===== src/rtl/usb_pkg.sv =====
// Shared USB definitions: PID codes, CRC16 constants and the transmit packetizer state encoding.
package usb_pkg;

  localparam logic [3:0] PID_DATA0 = 4'b0011;
  localparam logic [3:0] PID_DATA1 = 4'b1011;
  localparam logic [3:0] PID_ACK   = 4'b0010;
  localparam logic [3:0] PID_NAK   = 4'b1010;

  localparam logic [15:0] CRC16_POLY     = 16'hA001;
  localparam logic [15:0] CRC16_INIT     = 16'hFFFF;
  // Register value left after running a good packet's own CRC bytes through the checker.
  localparam logic [15:0] CRC16_RESIDUAL = 16'hB001;

  typedef enum logic [2:0] {
    ST_IDLE,
    ST_PID,
    ST_FETCH,
    ST_WAIT_RD,
    ST_DATA,
    ST_CRC_LO,
    ST_CRC_HI,
    ST_DONE
  } usb_tx_state_e;

  function automatic logic [7:0] pid_byte(input logic [3:0] pid);
    return {~pid, pid};
  endfunction

endpackage


===== src/rtl/usb_crc16.sv =====
// Combinational CRC16-USB update for one byte, processed LSB first (reflected form).
module usb_crc16
  import usb_pkg::*;
(
  input  logic [15:0] i_crc,
  input  logic [7:0]  i_byte,
  output logic [15:0] o_crc
);

  logic [15:0] w_c;

  always_comb begin
    w_c = i_crc ^ {8'h00, i_byte};
    for (int i = 0; i < 8; i++) begin
      w_c = w_c[0] ? ((w_c >> 1) ^ CRC16_POLY) : (w_c >> 1);
    end
  end

  assign o_crc = w_c;

endmodule


===== src/rtl/usb_tx_packetizer.sv =====
// Builds one USB packet (PID, optional payload popped from the byte queue, CRC16)
// and hands it to the serializer over a valid/ready byte handshake.
module usb_tx_packetizer
  import usb_pkg::*;
#(
  parameter int max_len = 64,
  parameter int len_w   = $clog2(max_len + 1)
) (
  input  logic             clk,
  input  logic             rst,
  input  logic             start,
  input  logic [3:0]       pid,
  input  logic [len_w-1:0] len,
  input  logic             with_data,
  input  logic [7:0]       fifo_data,
  input  logic             fifo_empty,
  output logic             fifo_rd,
  output logic [7:0]       tx_data,
  output logic             tx_valid,
  input  logic             tx_ready,
  output logic             busy,
  output logic             done
);

  usb_tx_state_e    r_state;
  logic [len_w-1:0] r_remaining;
  logic             r_with_data;
  logic [15:0]      r_crc;
  logic [7:0]       r_tx_data;
  logic             r_tx_valid;
  logic             r_busy;
  logic             r_done;

  logic [15:0]      w_crc_next;
  logic             w_accept;
  logic             w_fifo_rd;
  logic [len_w-1:0] w_len_clamped;

  usb_crc16 u_crc16 (
    .i_crc  (r_crc),
    .i_byte (fifo_data),
    .o_crc  (w_crc_next)
  );

  assign w_accept      = r_tx_valid && tx_ready;
  assign w_len_clamped = (len > len_w'(max_len)) ? len_w'(max_len) : len;
  // Decoded from state so the pop can never outlive FETCH or race an empty queue.
  assign w_fifo_rd     = (r_state == ST_FETCH) && !fifo_empty;

  always_ff @(posedge clk) begin
    if (rst) begin
      r_state     <= ST_IDLE;
      r_remaining <= '0;
      r_with_data <= 1'b0;
      r_crc       <= CRC16_INIT;
      r_tx_data   <= 8'h00;
      r_tx_valid  <= 1'b0;
      r_busy      <= 1'b0;
      r_done      <= 1'b0;
    end else begin
      r_done <= 1'b0;
      case (r_state)
        ST_IDLE: begin
          if (start) begin
            r_remaining <= w_len_clamped;
            r_with_data <= with_data;
            r_crc       <= CRC16_INIT;
            r_tx_data   <= pid_byte(pid);
            r_tx_valid  <= 1'b1;
            r_busy      <= 1'b1;
            r_state     <= ST_PID;
          end
        end
        ST_PID: begin
          if (w_accept) begin
            if (!r_with_data) begin
              r_tx_valid <= 1'b0;
              r_done     <= 1'b1;
              r_state    <= ST_DONE;
            end else if (r_remaining == '0) begin
              r_tx_data <= ~r_crc[7:0];
              r_state   <= ST_CRC_LO;
            end else begin
              r_tx_valid <= 1'b0;
              r_state    <= ST_FETCH;
            end
          end
        end
        ST_FETCH: begin
          if (!fifo_empty) begin
            r_state <= ST_WAIT_RD;
          end
        end
        ST_WAIT_RD: begin
          // Queue data is valid one cycle after the pop; fold it into the CRC here.
          r_crc      <= w_crc_next;
          r_tx_data  <= fifo_data;
          r_tx_valid <= 1'b1;
          r_state    <= ST_DATA;
        end
        ST_DATA: begin
          if (w_accept) begin
            r_remaining <= r_remaining - len_w'(1);
            if (r_remaining == len_w'(1)) begin
              r_tx_data <= ~r_crc[7:0];
              r_state   <= ST_CRC_LO;
            end else begin
              r_tx_valid <= 1'b0;
              r_state    <= ST_FETCH;
            end
          end
        end
        ST_CRC_LO: begin
          if (w_accept) begin
            r_tx_data <= ~r_crc[15:8];
            r_state   <= ST_CRC_HI;
          end
        end
        ST_CRC_HI: begin
          if (w_accept) begin
            r_tx_valid <= 1'b0;
            r_done     <= 1'b1;
            r_state    <= ST_DONE;
          end
        end
        ST_DONE: begin
          r_busy  <= 1'b0;
          r_state <= ST_IDLE;
        end
        default: begin
          r_state <= ST_IDLE;
        end
      endcase
    end
  end

  assign fifo_rd  = w_fifo_rd;
  assign tx_data  = r_tx_data;
  assign tx_valid = r_tx_valid;
  assign busy     = r_busy;
  assign done     = r_done;

endmodule


===== config.mk =====
export PLATFORM = ihp-sg13g2
export DESIGN_NAME = usb_tx_packetizer
export DESIGN_NICKNAME = d
export VERILOG_FILES = /design/src/rtl/usb_pkg.sv /design/src/rtl/usb_crc16.sv /design/src/rtl/usb_tx_packetizer.sv
export SDC_FILE = /design/constraint.sdc
export NUM_CORES = 1
export LEC_CHECK = 0
export ABC_AREA = 1
export CAP_MARGIN = 30
export CELL_PAD_IN_SITES_DETAIL_PLACEMENT = 2
export CELL_PAD_IN_SITES_GLOBAL_PLACEMENT = 2
export CORE_MARGIN = 20
export CORE_UTILIZATION = 30
export DETAILED_ROUTE_END_ITERATION = 16
export DONT_BUFFER_PORTS = 1
export MAX_ROUTING_LAYER = Metal4
export PLACE_DENSITY = 0.68
export SLEW_MARGIN = 20
export SYNTH_ARGS = -nofsm -noshare
export SYNTH_HDL_FRONTEND = slang
export SYNTH_SLANG_ARGS = --single-unit

===== constraint.sdc =====
create_clock -name clk -period 1.1 [get_ports clk]
set_clock_uncertainty 0.05 [all_clocks]
set_input_delay 0.055 -clock clk [delete_from_list [all_inputs] [get_ports clk]]
set_output_delay 0.055 -clock clk [all_outputs]
set_load 0.02 [all_outputs]

==> results of run 1 <==
cells in the final DEF (no fill, tap or decap), types with 12 or more instances in the layout:
cell type,synthesis,final
sg13g2_a21oi_1,31,20
sg13g2_a21oi_2,1,12
sg13g2_a221oi_1,13,13
sg13g2_buf_1,5,92
sg13g2_buf_2,2,13
sg13g2_buf_8,2,20
sg13g2_dfrbpq_1,38,24
sg13g2_dfrbpq_2,0,14
sg13g2_dlygate4sd3_1,0,17
sg13g2_inv_1,39,29
sg13g2_nand2_1,46,33
sg13g2_nand2_2,4,17
sg13g2_nor2_2,3,18
sg13g2_o21ai_1,43,43
sg13g2_tiehi,1,38
sg13g2_xnor2_1,16,16
power breakdown:
| part | internal [W] | total, W | switching [W] |
|---|---|---|---|
| Sequential | 0.00225 | 0.00249 | 0.000239 |
| Combinational | 0.00159 | 0.00332 | 0.00173 |
| Clock | 0.000347 | 0.000723 | 0.000376 |
| Total | 0.00419 | 0.00653 | 0.00234 |
worst register-to-register path, delay by kind of cell (launching register included):
| family | cells | stage delay, ps |
|---|---|---|
| compound gates | 3 | 320 |
| buf+inv | 3 | 260 |
| flops | 1 | 190 |
| simple gates | 3 | 370 |
per-layer routing:
| metal | vias to the layer above | global-route usage [%] | share of wire, % |
|---|---|---|---|
| Metal4 | 0 | 0 | 0.47 |
| Metal2 | 1258 | 19.9 | 60 |
| Metal5 | - | - | 0 |
| Metal3 | 6 | 10.6 | 40 |
| Metal1 | 1436 | - | - |
stage by stage:
| stage | hold WS [ps] | setup slack, ps |
|---|---|---|
| finish | -1.52 | -222 |
| floorplan | 108 | -114 |
| global placement | 72.3 | -219 |
| CTS | 4.91 | -209 |
| global route | 4.69 | -330 |
| detailed placement | 73.5 | -277 |
area by class of cell:
type | count | area share [%]
Clock buffer | 13 | 2.44
Inverter | 43 | 4.40
Multi-Input combinational cell | 226 | 35.9
Sequential cell | 38 | 28.8
Timing Repair Buffer | 141 | 24.1
Tie cell | 38 | 4.21
Clock inverter | 2 | 0.166
worst paths after layout:
kind                            cells past startpoint      startpoint  slack (ps)    endpoint
worst max-delay path                                9  r_remaining[1]        -220  tx_data[6]
worst min-delay path                                2             rst          -2   r_crc[15]
worst max register to register                      9  r_remaining[1]        -220  tx_data[6]
worst min register to register                      2            busy         330        busy
cells by family (layout without fill, tap and decap cells):
kind of cell           count (synthesis)  in the layout  share of synthesized area [%]
AO/OA/AOI/OAI                         98             98                           22.5
XOR/XNOR                              21             21                           6.95
buffers and inverters                 52            199                           8.07
flip-flops                            38             38                           42.5
other                                  1             38                          0.166
AND/OR/NAND/NOR                      107            107                           19.9
timing repair:
| action | 4_1_cts | 5_1_grt |
|---|---|---|
| setup endpoints to repair | 36 | 36 |
| hold buffers | 17 | 0 |
| endpoints found under the hold margin | 21 | 0 |
| setup buffers | 32 | 8 |
| resized for setup | 83 | 29 |
| pin swaps | 36 | 18 |
sequential cells by signal (all words and copies together), names as in the netlist:
register / flops
r_crc: 16
tx_data: 8
busy: 1
r_with_data: 1
tx_valid: 1
done: 1
r_state: 3
r_remaining: 7
==> results.md, run 1 <==
* Synth cell count leaders: sg13g2_nand2_1 (46), sg13g2_o21ai_1 (43), sg13g2_inv_1 (39)
* Maximum number of pins on one net before global-route repair at 14
* Violated checks: negative hold slack, negative setup slack
* Final core utilization at 46.4%
* Result of the run: complete, but fails checks
* Number of global-route vias before repair at roughly 3000
* Total iterations of the first detailed-routing run at 4
* Number of input and output port buffers inserted at 0
* Synthesis-to-finish area growth at 49.5%
* Cell with the largest stage delay on the worst path: sg13g2_dfrbpq_1
* Aggregate routed wire length at 13.9 mm
* Hold violation total from the final report at 1
* Crit path max-delay family: simple AND/OR/NAND/NOR gates
* Setup TNS at -3260 ps
* Dominant cell type by area after synthesis: sg13g2_dfrbpq_1
* CP max stage delay at 190 ps
* RSZ-0062 raised after global routing: true
* Final slew viol count at 0
* Post-synth cell types at 28
* Placed Cells at between 400 and 500
* First-pass GRT wire length at 21.2 mm
* Most frequently used flop master after synthesis: sg13g2_dfrbpq_1
* Chip Height at roughly 160 um
* Later-pin clock latency in the skew report at 230 ps
* Leakage power summed over all cells at between 500 and 600 nW
* First-iteration detailed-routing DRC count at about 120
* Endpoint class of the critical path: flop
* Most area-consuming cells after synthesis: sg13g2_dfrbpq_1 (42%), sg13g2_o21ai_1 (8.9%), sg13g2_nand2_1 (7.6%), sg13g2_a21oi_1 (6.4%), sg13g2_xnor2_1 (5.3%)
* Category of the most critical setup path: flop to flop
* Antenna diode count at 0
* Share of layout cells above drive strength 1 at 25.3%
* Clk Tree Root Cell: sg13g2_buf_4
* Sequential cell area at 1890 sq um
* Worst setup margin at -222 ps
* DRC Markers at 0
* Time the final worst path needs with I/O delays and setup at 1320 ps
* # rows at 31
* Clock tree buffer depth at 2
* Arrival time at the worst endpoint at ~1400 ps
* TritonCTS clock tree: done
* Number of top-level design ports at 37
* Vias per cell at 5.39
* Worst ir drop on vdd at 12600 uV
* Synthesized cell area at 4390 sq um
* Worst Setup Start Kind: flop
* Portion of synthesized cell area occupied by the leading cell type at 42.5%
* Final HPWL from detailed placement at approximately 10 mm
* Avg Cell Area, Syn at 13.8 sq um
* Number of vias after detailed routing at 2700
* Die Wd at 161 um
* Number of antenna-violating nets in the routed design at 0
* Standard cell area after detailed placement at roughly 5400 sq um
* Fmax achieved at 756 MHz
* Initial antenna violation count at 0
* Reg clk slew, reported paths at 50 ps
* Worst-Margin Slew at 209 ps
* Overall Global Routing Usage at between 10 and 15%
* Max-cap violations at 0
* Wirelength per Cell at 27.8 um
* Post-Syn Instances at 317
* Starting Density at 31.1%
* Most instantiated library cell after synthesis: sg13g2_nand2_1
* Total of fill cells in the finished design at 966
* Number of well taps at 0
* CTS buffer count at 9
* Number of standard cells in the final layout excluding fillers at 501
* Total area of multi-input combinational cells at approximately 2400 sq um
* Setup violations, final at 29
* Total congestion overflow after global routing at 0
* Max_slew headroom at around 90%
* Area of all placed cells without fillers at 6560 sq um
* Worst hold margin at -1.52 ps
* Sum of Metal3 wire segment lengths after detailed routing at between 5 and 6 mm
* Pins over their fanout limit at 0
* Worst path cell trace: nor2_2, nand4_1, buf_2, a221oi_1, nand2_2, inv_4, buf_8, o21ai_1, a21oi_1
* Wl on Metal2 at 8.30 mm
* Class of the tightest hold or removal check: primary input to flop
* Number of sinks handled by clock tree synthesis at 38
* Overall die area at approximately 26000 sq um
* Depth of the CTS H-tree at 3
* Critical path buffers and inverters at 3
* Core Region at 14100 sq um
* Yosys warning total at 1
* Largest driver fanout on the critical path at 6
* Flop and latch count out of synthesis at 38
* Period utilisation layout at 120%
* Required arrival time at the worst endpoint at 1150 ps
* Power density over the cells at 997 nW/um^2
* Final GP Congestion at 0.591
* Number of nets in the final layout at 522
* Share of the yosys chip area belonging to registers at between 40 and 50%
* Post-layout total power at 0.00653 W
* Metal4 wire len at 65 um
Power figures use the tool's default switching activity.
==> run 2, diff against run 1 <==
- CELL_PAD_IN_SITES_DETAIL_PLACEMENT: 2 -> 1
- CORE_MARGIN: 20 -> 35
- CTS_CLUSTER_SIZE: unset -> 6
==> run 2 against run 1 <==
Against the previous run: highest routed layer unchanged; the flow finishes with violations (negative setup slack); clock power down 2%; sequential share of layout area up 0.42 points; largest cell class unchanged; first-iteration DRC count down 13%; critical path type unchanged; register-to-register slack better by 60 ps; critical path depth down 1; clock-buffer cell count unchanged.
==> results.md, run 2 (synthesis gave the netlist of run 1 again) <==
* Result of the run: complete, but fails checks
* Violated checks: negative setup slack
* Aggregate routed wire length at 12.8 mm
* Max-cap violations at 0
* Worst hold margin at roughly 16 ps
* Setup slack on the worst flop-to-flop path at -170 ps
* Period utilisation layout at 115%
* Destination of the worst hold path: r_with_data
* Standard cell area after detailed placement at 5310 sq um
* Cell with the largest stage delay on the worst path: sg13g2_a221oi_1
* Setup violations, final at 31
* Commonest cells after routing, fill and taps aside: sg13g2_buf_1 (97), sg13g2_o21ai_1 (43), sg13g2_tiehi (38), sg13g2_inv_1 (33), sg13g2_nand2_1 (32)
* Register ranked first by flip-flop count: r_crc
* Hold violation total from the final report at 0
* Arrival time at the worst endpoint at 1320 ps
* Synthesis-to-finish area growth at 46.8%
* CTS buffer count at 9
* Crit path max-delay family: simple AND/OR/NAND/NOR gates
* Worst-Margin Slew at about 270 ps
* Vias per cell at 5.19
* Critical R2R Capture: tx_data[3]
* Switching power share of the total at 35.0%
* Core Region at 14100 sq um
* Seq pwr share at 39.7%
* Final slew viol count at 0
* Fmax achieved at 789 MHz
* Total iterations of the first detailed-routing run at 4
* Placed Cells at 436
* Sequential cell area at 1880 sq um
* First-pass GRT wire length at 19.0 mm
* Critical Path Source: r_remaining[3]
* Time the final worst path needs with I/O delays and setup at 1270 ps
* Portion of total power attributed to the clock network at 11.4%
* Pins over their fanout limit at 0
* Maximum number of pins on one net before global-route repair at 14
* Number of antenna-violating nets in the routed design at 0
* Number of global-route vias before repair at 2859
* Critical hold path startpoint: rst
* Share of layout cells above drive strength 1 at 22.4%
* Worst setup margin at -167 ps
* P_int at 0.00405 W
* Later-pin clock latency in the skew report at approximately 230 ps
* Overall die area at 36400 sq um
* Number of well taps at 0
* Reg clk slew, reported paths at 50 ps
* Worst hold stages at 3
* Max_slew headroom at 89.2%
* Number of standard cells in the final layout excluding fillers at 504
* Final core utilization at a little under half
* Worst path cell trace: nor3_2, nand4_1, a221oi_1, nand2_2, inv_4, buf_2, o21ai_1, a21oi_1
* Leakage power summed over all cells at 468 nW
* Initial antenna violation count at 0
* Endpoint class of the critical path: flop
* Final GP Congestion at 0.599
* Power density over the cells at 968 nW/um^2
* Antenna diode count at 0
* # rows at 31
* Die Wd at 191 um
* Final HPWL from detailed placement at 9.34 mm
* Critical path buffers and inverters at 2
* Total congestion overflow after global routing at 0
* Number of sinks handled by clock tree synthesis at 38
* Number of cell instances on the worst register-to-register path at 8
* Depth of the CTS H-tree at 3
* DRC Markers at 0
* Area of all placed cells without fillers at 6440 sq um
* Required arrival time at the worst endpoint at 1150 ps
* Number of top-level design ports at 37
* Worst Setup Start Kind: flop
* TritonCTS clock tree: done
* RSZ-0062 raised after global routing: true
* Overall Global Routing Usage at 6.35%
* Total of fill cells in the finished design at 1061
* Clock tree buffer depth at 2
* Total area of multi-input combinational cells at 2330 sq um
* Number of input and output port buffers inserted at 0
* Number of vias after detailed routing at approximately 2600
* Chip Height at between 150 and 200 um
* Largest driver fanout on the critical path at 8
* Startpoint of the lowest-slack register-to-register path: r_remaining[3]
* Combinational cell fraction of total power at 48.9%
* Class of the tightest hold or removal check: primary input to flop
* Wirelength per Cell at around 25 um
* Max reg flops at 16
* Number of nets in the final layout at ~530
* Most frequent standard cell in the layout excluding fill and tap cells: sg13g2_buf_1
* CP max stage delay at 240 ps
* Clk Tree Root Cell: sg13g2_buf_4
* Worst ir drop on vdd at 11500 uV
* Category of the most critical setup path: flop to flop
* Post-layout total power at between 0.006 and 0.007 W
* First-iteration detailed-routing DRC count at 101
* Starting Density at 31.1%
* Switching Power at 0.00218 W
[run 2: what timing repair did]
action / 4_1_cts / 5_1_grt
resized for setup: 51 / 37
setup buffers: 45 / 16
pin swaps: 32 / 34
endpoints found under the hold margin: 20 / 0
endpoints found under the setup margin: 34 / 34
hold buffers: 15 / 0
[run 2: routing by layer]
metal	GRT usage (%)	wire [um]	vias to the layer above
Metal3	6.95	5170	32
Metal1	-	-	1427
Metal5	-	0	-
Metal4	0.143	312	0
Metal2	11.8	7350	1156
[run 2: worst max-delay path by stage]
stage,endpoint,slack [ps],cells after the start
2_1_floorplan,tx_data[0],-110,11
3_3_place_gp,tx_data[6],-150,9
3_5_place_dp,tx_data[2],-170,9
4_1_cts,tx_data[2],-140,8
5_1_grt,tx_data[6],-260,8
6_report,tx_data[3],-170,8
[run 2: worst register-to-register path, stage by stage, from the launching register on]
cell and delay [ps]:
sg13g2_dfrbpq_2 200, sg13g2_nor3_2 90, sg13g2_nand4_1 180, sg13g2_a221oi_1 240, sg13g2_nand2_2 120, sg13g2_inv_4 60, sg13g2_buf_2 90, sg13g2_o21ai_1 70
sg13g2_a21oi_1 70
[run 2: stage by stage]
stage	worst slack, ps	TNS (ps)
floorplan	-114	-790
global placement	-149	-2310
detailed placement	-175	-3690
CTS	-143	-1350
global route	-264	-5520
finish	-167	-2540
[run 2: layout make-up]
type                            count  share of cell area (%)
Multi-Input combinational cell    226                    36.1
Sequential cell                    38                    29.2
Timing Repair Buffer              144                    23.4
Inverter                           43                    4.31
Tie cell                           38                    4.29
Clock buffer                       13                    2.48
Clock inverter                      2                   0.169
[run 2: power by group through the flow]
stage / Clock, W / Sequential (W) / Combinational (W)
after floorplan: 0 / 0.00243 / 0.00137
after global placement: 0 / 0.00248 / 0.00225
after detailed placement: 0 / 0.00248 / 0.00229
after CTS: 0.000742 / 0.00248 / 0.00267
after global routing: 0.000807 / 0.00251 / 0.00337
final: 0.000711 / 0.00247 / 0.00305
==> run 3, diff against run 2 <==
- GPL_TIMING_DRIVEN: unset -> 0
- SKIP_LAST_GASP: unset -> 1
==> run 3 against run 2 <==
Against the previous run: the run still ends with negative setup slack unresolved; clock power rose by 2%; power rose by 3.2%; utilization rose by 0.13 points; clock-buffer cell count did not move.
==> results.md, run 3 (synthesis gave the netlist of run 1 again) <==
* Number of antenna-violating nets in the routed design at 0
* Number of nets in the final layout at 508
* Metal3 global-route usage at under 10%
* Pins over their fanout limit at 0
* Time the final worst path needs with I/O delays and setup at 1320 ps
* Depth of the CTS H-tree at 3
* Power density over the cells at 996 nW/um^2
* Setup violations, final at 35
* First-pass GRT wire length at roughly 20 mm
* Metal4 wire len at 129 um
* # rows at 31
* Number of vias after detailed routing at 2606
* Clock tree buffer depth at 2
* Total iterations of the first detailed-routing run at 4
* Max reg flops at 16
* Final slew viol count at 0
* Starting Density at between 30% and 40%
* Reg clk slew, reported paths at 50 ps
* First-iteration detailed-routing DRC count at 123
* Hold violation total from the final report at 0
* Standard cell area after detailed placement at 4750 sq um
* Maximum number of pins on one net before global-route repair at 9
* Wirelength per Cell at 27.3 um
* Synthesis-to-finish area growth at 47.2%
* Worst setup margin at -224 ps
* Overall Global Routing Usage at 6.76%
* Share of layout cells above drive strength 1 at roughly a quarter
* Max_slew headroom at 90.4%
* Metal4 usage in global routing at 0%
* Total congestion overflow after global routing at 0
* CTS buffer count at 9
* Number of sinks handled by clock tree synthesis at 38
* TritonCTS clock tree: done
* Post-layout total power at 0.00643 W
* Required arrival time at the worst endpoint at 1160 ps
* Most frequent standard cell in the layout excluding fill and tap cells: sg13g2_buf_1
* Vias per cell at approximately 5.4
* Antenna diode count at 0
* Initial antenna violation count at 0
* Arrival time at the worst endpoint at 1380 ps
* Core Region at 14100 sq um
* Number of global-route vias before repair at 2830
* Number of well taps at 0
* Category of the most critical setup path: flop to flop
* Fraction of Metal2 tracks used by global routing at between 10% and 20%
* Fmax achieved at 756 MHz
* Number of input and output port buffers inserted at 0
* Clk Tree Root Cell: sg13g2_buf_4
* Commonest cells after routing, fill and taps aside: sg13g2_buf_1 (77), sg13g2_o21ai_1 (43), sg13g2_tiehi (38), sg13g2_nand2_1 (30), sg13g2_inv_1 (28)
* Die Wd at 191 um
* Most used routing layer in global routing: Metal2
* Area of all placed cells without fillers at around 6500 sq um
* Final core utilization at between 40% and 50%
* Wl on Metal2 at around 7.8 mm
* RSZ-0062 raised after global routing: true
* Max-cap violations at 0
* Final GP Congestion at 0.590
* Chip Height at 191 um
* Sum of Metal3 wire segment lengths after detailed routing at 5.34 mm
* Period utilisation layout at 120%
* Final HPWL from detailed placement at 9.06 mm
* Overall die area at 36400 sq um
* Total of fill cells in the finished design at 1036
* Violated checks: negative setup slack
* Result of the run: complete, but fails checks
* Later-pin clock latency in the skew report at approximately 240 ps
* Number of top-level design ports at 37
* Leakage power summed over all cells at 472 nW
* Worst ir drop on vdd at 15500 uV
* Worst-Margin Slew at 240 ps
* Aggregate routed wire length at 13.3 mm
* Largest driver fanout on the critical path at 8
* Endpoint class of the critical path: flop
* DRC Markers at 0
* Worst Setup Start Kind: flop
* Class of the tightest hold or removal check: primary input to flop
* Worst hold margin at 30.2 ps
* Register ranked first by flip-flop count: r_crc
## run 3: changes by cell type in the layout (fill, tap and decap cells not counted), moves of 3 or more
cell                  previous run  this run
sg13g2_a21oi_1                  23        17
sg13g2_a21oi_2                   9        15
sg13g2_buf_1                    97        77
sg13g2_buf_2                    19        16
sg13g2_dfrbpq_1                 28        23
sg13g2_dfrbpq_2                 10        15
sg13g2_dlygate4sd3_1            15        19
sg13g2_inv_1                    33        28
## run 3: worst max-delay path, cell delays in order, from the launching register on
cell             delay (ps)
sg13g2_dfrbpq_2         210
sg13g2_buf_8             80
sg13g2_nor2_2            40
sg13g2_inv_2             40
sg13g2_nor2_2            40
sg13g2_buf_2             90
sg13g2_buf_8             80
sg13g2_a221oi_1         160
sg13g2_nand2_2          100
sg13g2_inv_4             50
sg13g2_buf_8             70
sg13g2_buf_16            70
sg13g2_o21ai_1           60
sg13g2_a21oi_1           70
## run 3: layout make-up
type	instances	area (sq um)	share of cell area, %
Clock buffer	13	160	2.47
Timing Repair Buffer	119	1360	21.1
Buffer	8	96.2	1.49
Multi-Input combinational cell	226	2360	36.5
Inverter	43	305	4.72
Sequential cell	38	1890	29.3
Tie cell	38	276	4.27
Clock inverter	2	10.9	0.169
## run 3: worst paths after layout
path         slack, ps           start              to  depth (start not counted)
max               -220      r_state[1]      tx_data[7]                         13
min                 30          len[6]  r_remaining[3]                          4
max reg2reg       -220      r_state[1]      tx_data[7]                         13
min reg2reg        280  r_remaining[2]  r_remaining[2]                          2
## run 3: power breakdown
group / switching, W / internal, W / total, W
Combinational: 0.00164 / 0.00155 / 0.00320
Clock: 0.000375 / 0.000347 / 0.000723
Sequential: 0.000255 / 0.00226 / 0.00251
## run 3: per-layer routing
| metal | vias to the layer above | part of all wire (%) |
|---|---|---|
| Metal5 | - | 0 |
| Metal4 | 0 | 0.97 |
| Metal3 | 26 | 40 |
| Metal2 | 1182 | 59 |
| Metal1 | 1398 | - |
## run 3: timing repair
| item | in CTS | in global routing |
|---|---|---|
| resized for setup | 91 | 39 |
| hold buffers | 19 | 0 |
| endpoints found under the setup margin | 35 | 37 |
| endpoints found under the hold margin | 21 | 0 |
| pin swaps | 39 | 37 |
| setup buffers | 71 | 25 |
## run 3: through the flow
step | TNS [ps] | setup WS, ps | cells
2_1_floorplan | -790 | -114 | 354
3_3_place_gp | -10440 | -412 | 354
3_5_place_dp | -16300 | -691 | 366
4_1_cts | -3470 | -195 | 467
5_1_grt | -6600 | -292 | 487
6_report | -4120 | -224 | 487
